## config.mk

```make
export PLATFORM = ihp-sg13g2
export DESIGN_NAME = aidan_mcnay_piso
export DESIGN_NICKNAME = d
export VERILOG_FILES = /design/src/rtl/aidan_mcnay_piso.sv
export SDC_FILE = /design/constraint.sdc
export NUM_CORES = 1
export LEC_CHECK = 0
export BUFFER_PORTS_ARGS = -buffer_cell sg13g2_buf_1
export CAP_MARGIN = 10
export CORE_MARGIN = 35
export CORE_UTILIZATION = 45
export CTS_BUF_LIST = sg13g2_buf_8 sg13g2_buf_16
export DETAILED_ROUTE_END_ITERATION = 10
export GPL_TIMING_DRIVEN = 0
export PLACE_DENSITY_LB_ADDON = 0.3
export SLEW_MARGIN = 40
export SYNTH_ARGS = -nofsm -noshare
export SYNTH_HDL_FRONTEND = slang
export SYNTH_SLANG_ARGS = --single-unit
```

## constraint.sdc

```tcl
create_clock -name clk -period 2.75 [get_ports clk]
set_input_delay 0.1375 -clock clk [delete_from_list [all_inputs] [get_ports clk]]
set_output_delay 0.1375 -clock clk [all_outputs]
set_load 0.02 [all_outputs]
```

## src/rtl/aidan_mcnay_piso.sv

```systemverilog
// Parallel-in serial-out shifter: valid/ready word load, MSB-first bit stream
// advanced by en, with a last-bit flag for framing.
module aidan_mcnay_piso #(
  parameter int nbits = 16
) (
  input  logic             clk,
  input  logic             reset,
  input  logic             load_val,
  output logic             load_rdy,
  input  logic [nbits-1:0] load_data,
  input  logic             en,
  output logic             data_out,
  output logic             out_val,
  output logic             out_last
);

  localparam int CW = $clog2(nbits + 1);
  localparam logic [CW-1:0] FULL = CW'(nbits);
  localparam logic [CW-1:0] ONE  = CW'(1);

  logic [nbits-1:0] shreg;
  logic [CW-1:0]    count;
  logic             accept;
  logic             consume;

  assign out_val  = (count != '0);
  assign out_last = (count == ONE);
  assign data_out = out_val & shreg[nbits-1];

  // Ready on the final bit too, so a new word follows with no bubble.
  assign load_rdy = (count == '0) | (en & out_last);
  assign accept   = load_val & load_rdy;
  assign consume  = en & out_val & ~accept;

  always_ff @(posedge clk or negedge reset) begin
    if (!reset) begin
      shreg <= '0;
      count <= '0;
    end else if (accept) begin
      shreg <= load_data;
      count <= FULL;
    end else if (consume) begin
      shreg <= shreg << 1;
      count <= count - ONE;
    end
  end

endmodule

```

==> out/results.tsv <==
stage	metric	value	unit
detailed_routing	firstDrtPassIters	4	
timing	hold_violations	0	
run	cap_violations	0	
global_routing	grt_pass1_vias	822	
detailed_routing	wl_per_cell	28.7	um
final_layout	areaGrowthSynthToFinish	16.9	%
placement	io_buffers	23	
global_routing	grt-ovfl-total	0	
synthesis	synth_area	2000	um^2
synthesis	synth_seq_area_share	51.5	%
clock_tree	clockBufferDepth	2	
synthesis	synth.distinct_cells	20	
die	initial_utilization	49.8	%
timing	skew	0.00220	ns
synthesis	synthTopCellsByArea	dfrbpq_1 52%, mux2_1 23%, mux2_2 8.0%	
synthesis	ys_warn_count	1	
worst_setup_path	reg2reg_depth	7	
global_routing	grt_usage	2.73	%
min_path	worstHoldPathCells	3	
global_routing	antenna_found_initial	0	
synthesis	synth_top_area_share	51.5	%
die	core_area	4010	um^2
clock_tree	cts_htree_levels	2	
timing	fmax	0.724	GHz
placement	gp_congestion	0.487	
worst_setup_path	start_kind	flop	
timing	tns	0	ns
clock_tree	cts_tree	done	
power	power_switching	248	uW
clock_tree	root_buffer	buf_8	
synthesis	synth.avg_cell_area	23.5	um^2
power	irDropWorstVdd	2620	uV
power	internal-power	933	uW
final_layout	diodes	0	
min_path	hold_path.class	primary input to flop	
clock_tree	path_clk_slew	0.03	ns
detailed_routing	drt_iter0_drc	46	
clock_tree	cts_setup_buffers	0	
run_status	outcome	finished, final reports clean	
worst_setup_path	setup.worst_path.class	flop to flop	
timing	rsz0062_at_grt	false	
final_layout	nNetsFinal	140	
clock_tree	clkLatencyLatePin	0.14	ns
detailed_routing	ant_nets	0	
detailed_routing	wl	3480	um
final_layout	postLayoutCoreUtil	58.2	%
detailed_routing	num_vias	684	
worst_setup_path	critPathSlowestCell	dfrbpq_1	
timing	min_period	1.38	ns
final_layout	drive_above_1_share	16.5	%
power	p_seq_share	55.5	%
timing	fin_ws	1.37	ns
clock_tree	cts_resized	0	
power	powerDensity	506	nW/um^2
worst_setup_path	cp.required	2.77	ns
synthesis	synth_top_area_cell	dfrbpq_1	
worst_setup_path	critical_path.top_delay_family	multiplexers	
power	power.leakage	0.121	uW
final_layout	mostFrequentLayoutCell	buf_1	
timing	worst_slew_pin_slew	0.227	ns
final_layout	final_cell_mix	28 x buf_1, 25 x mux2_1, 21 x dfrbpq_1, 8 x mux2_2, 6 x buf_8	
power	pwr-share-comb	26.1	%
detailed_routing	viasPerCell	5.65	
global_routing	grt_pass1_wl	5390	um
synthesis	synth_cells	85	
worst_setup_path	arrival	1.40	ns
worst_setup_path	crit_buf_inv	3	
clock_tree	cts.sink_count	21	
timing	drv_fanout	0	
placement	hpwl	2830	um
worst_setup_path	end_kind	flop	
power	clockPowerShare	18.3	%
detailed_routing	remaining_drc_errors	0	
worst_setup_path	crit_cells	7	
global_routing	grt_max_degree	9	
clock_tree	cts_hold_buffers	0	
synthesis	ys_seq_elements	21	
timing	slew_headroom	90.9	%
timing	setup_viol	0	
timing	slew_viol_final	0	
worst_setup_path	critPathMaxFanout	8	
worst_setup_path	cpMostUsedCell	mux2_1	
worst_setup_path	path_cells	nor3_2 -> nand2_2 -> mux2_1 -> buf_8 -> buf_16 -> buf_1 -> mux2_1	
die	n_tap_cell	0	
die	die_height	137	um
timing	finalCritPeriodShare	50.2	%
die	die_x	137	um
placement	dpl_worst_slack	1.37	ns
die	rows	16	
die	pin_count	24	
worst_setup_path	cpPeakStageDelay	0.22	ns
power	swShare	21.0	%
die	die_area	18700	um^2
clock_tree	cts_made_buffers	5	
synthesis	syn-num-nets	105	
==> stage by stage <==
stage | instances | total power (uW) | hold slack (ns) | area [um^2]
floorplan | 85 | 900 | 0.235 | 2000
global placement | 108 | 954 | 0.289 | 2160
detailed placement | 113 | 971 | 0.293 | 2200
CTS | 121 | 1190 | 0.174 | 2330
global route | 121 | 1240 | 0.199 | 2330
finish | 121 | 1180 | 0.186 | 2330
==> flip-flops by register name (all words and copies together), names as in the netlist <==
register and cells:
count 5, shreg 16
==> synthesized netlist by cell type <==
cell type / n
and2_1: 3
nand3_1: 2
nand2b_1: 2
mux2_2: 8
dfrbpq_1: 21
nand2_2: 1
mux2_1: 25
nor2_1: 1
nor4_2: 1
buf_8: 1
a21o_1: 1
inv_1: 2
o21ai_1: 5
a21oi_1: 1
nor2b_1: 2
buf_16: 1
nor3_1: 2
buf_4: 2
nand2_1: 3
nor3_2: 1
==> worst reg2reg max path, delay by kind of cell, from the launching register on <==
family | cells | stage delay, ns
multiplexers | 2 | 0.38
AND/OR/NAND/NOR | 2 | 0.30
buffers and inverters | 3 | 0.37
flip-flops | 1 | 0.22
==> power by group through the flow <==
stage               Sequential [uW]  Clock (uW)  Combinational, uW
floorplan                       642           0                258
global placement                654           0                300
detailed placement              658           0                312
CTS                             657         221                314
global route                    668         234                338
finish                          656         217                308
==> cells by family (layout without fill, tap and decap cells) <==
kind of cell,Yosys count,after routing,share of synthesized area (%)
flip-flops,21,21,51.5
AND/OR/NAND/NOR,18,18,8.91
AO/OA/AOI/OAI,7,7,3.36
buffers and inverters,6,42,5.45
multiplexers,33,33,30.7
==> worst paths after layout <==
check                                startpoint                     to  slack [ns]
setup / recovery           count[3]$_DFFE_PN0P_   shreg[4]$_DFFE_PN0P_        1.37
hold / removal                     load_data[0]   shreg[0]$_DFFE_PN0P_        0.19
setup reg to reg           count[3]$_DFFE_PN0P_   shreg[4]$_DFFE_PN0P_        1.37
hold reg to reg            shreg[0]$_DFFE_PN0P_   shreg[0]$_DFFE_PN0P_        0.30
max in group asynchronous                 reset  shreg[13]$_DFFE_PN0P_        2.08
min in group asynchronous                 reset   shreg[9]$_DFFE_PN0P_        0.37
==> area by class of cell <==
class | count | area [um^2]
Multi-Input combinational cell | 58 | 858
Sequential cell | 21 | 1030
Timing Repair Buffer | 28 | 203
Clock inverter | 3 | 16.3
Buffer | 4 | 98.0
Fill cell | 207 | 1670
Clock buffer | 5 | 118
Inverter | 2 | 10.9
==> metal layers <==
| layer | wire (um) | share of wire [%] | vias up | track usage, % |
|---|---|---|---|---|
| Metal5 | 0 | 0 | - | 0 |
| Metal4 | 15 | 0.43 | 0 | 0 |
| Metal3 | 1580 | 45 | 4 | 4.73 |
| Metal1 | - | - | 392 | - |
| Metal2 | 1880 | 54 | 288 | 6.35 |
No activity file was read; power rests on OpenSTA's default activity.
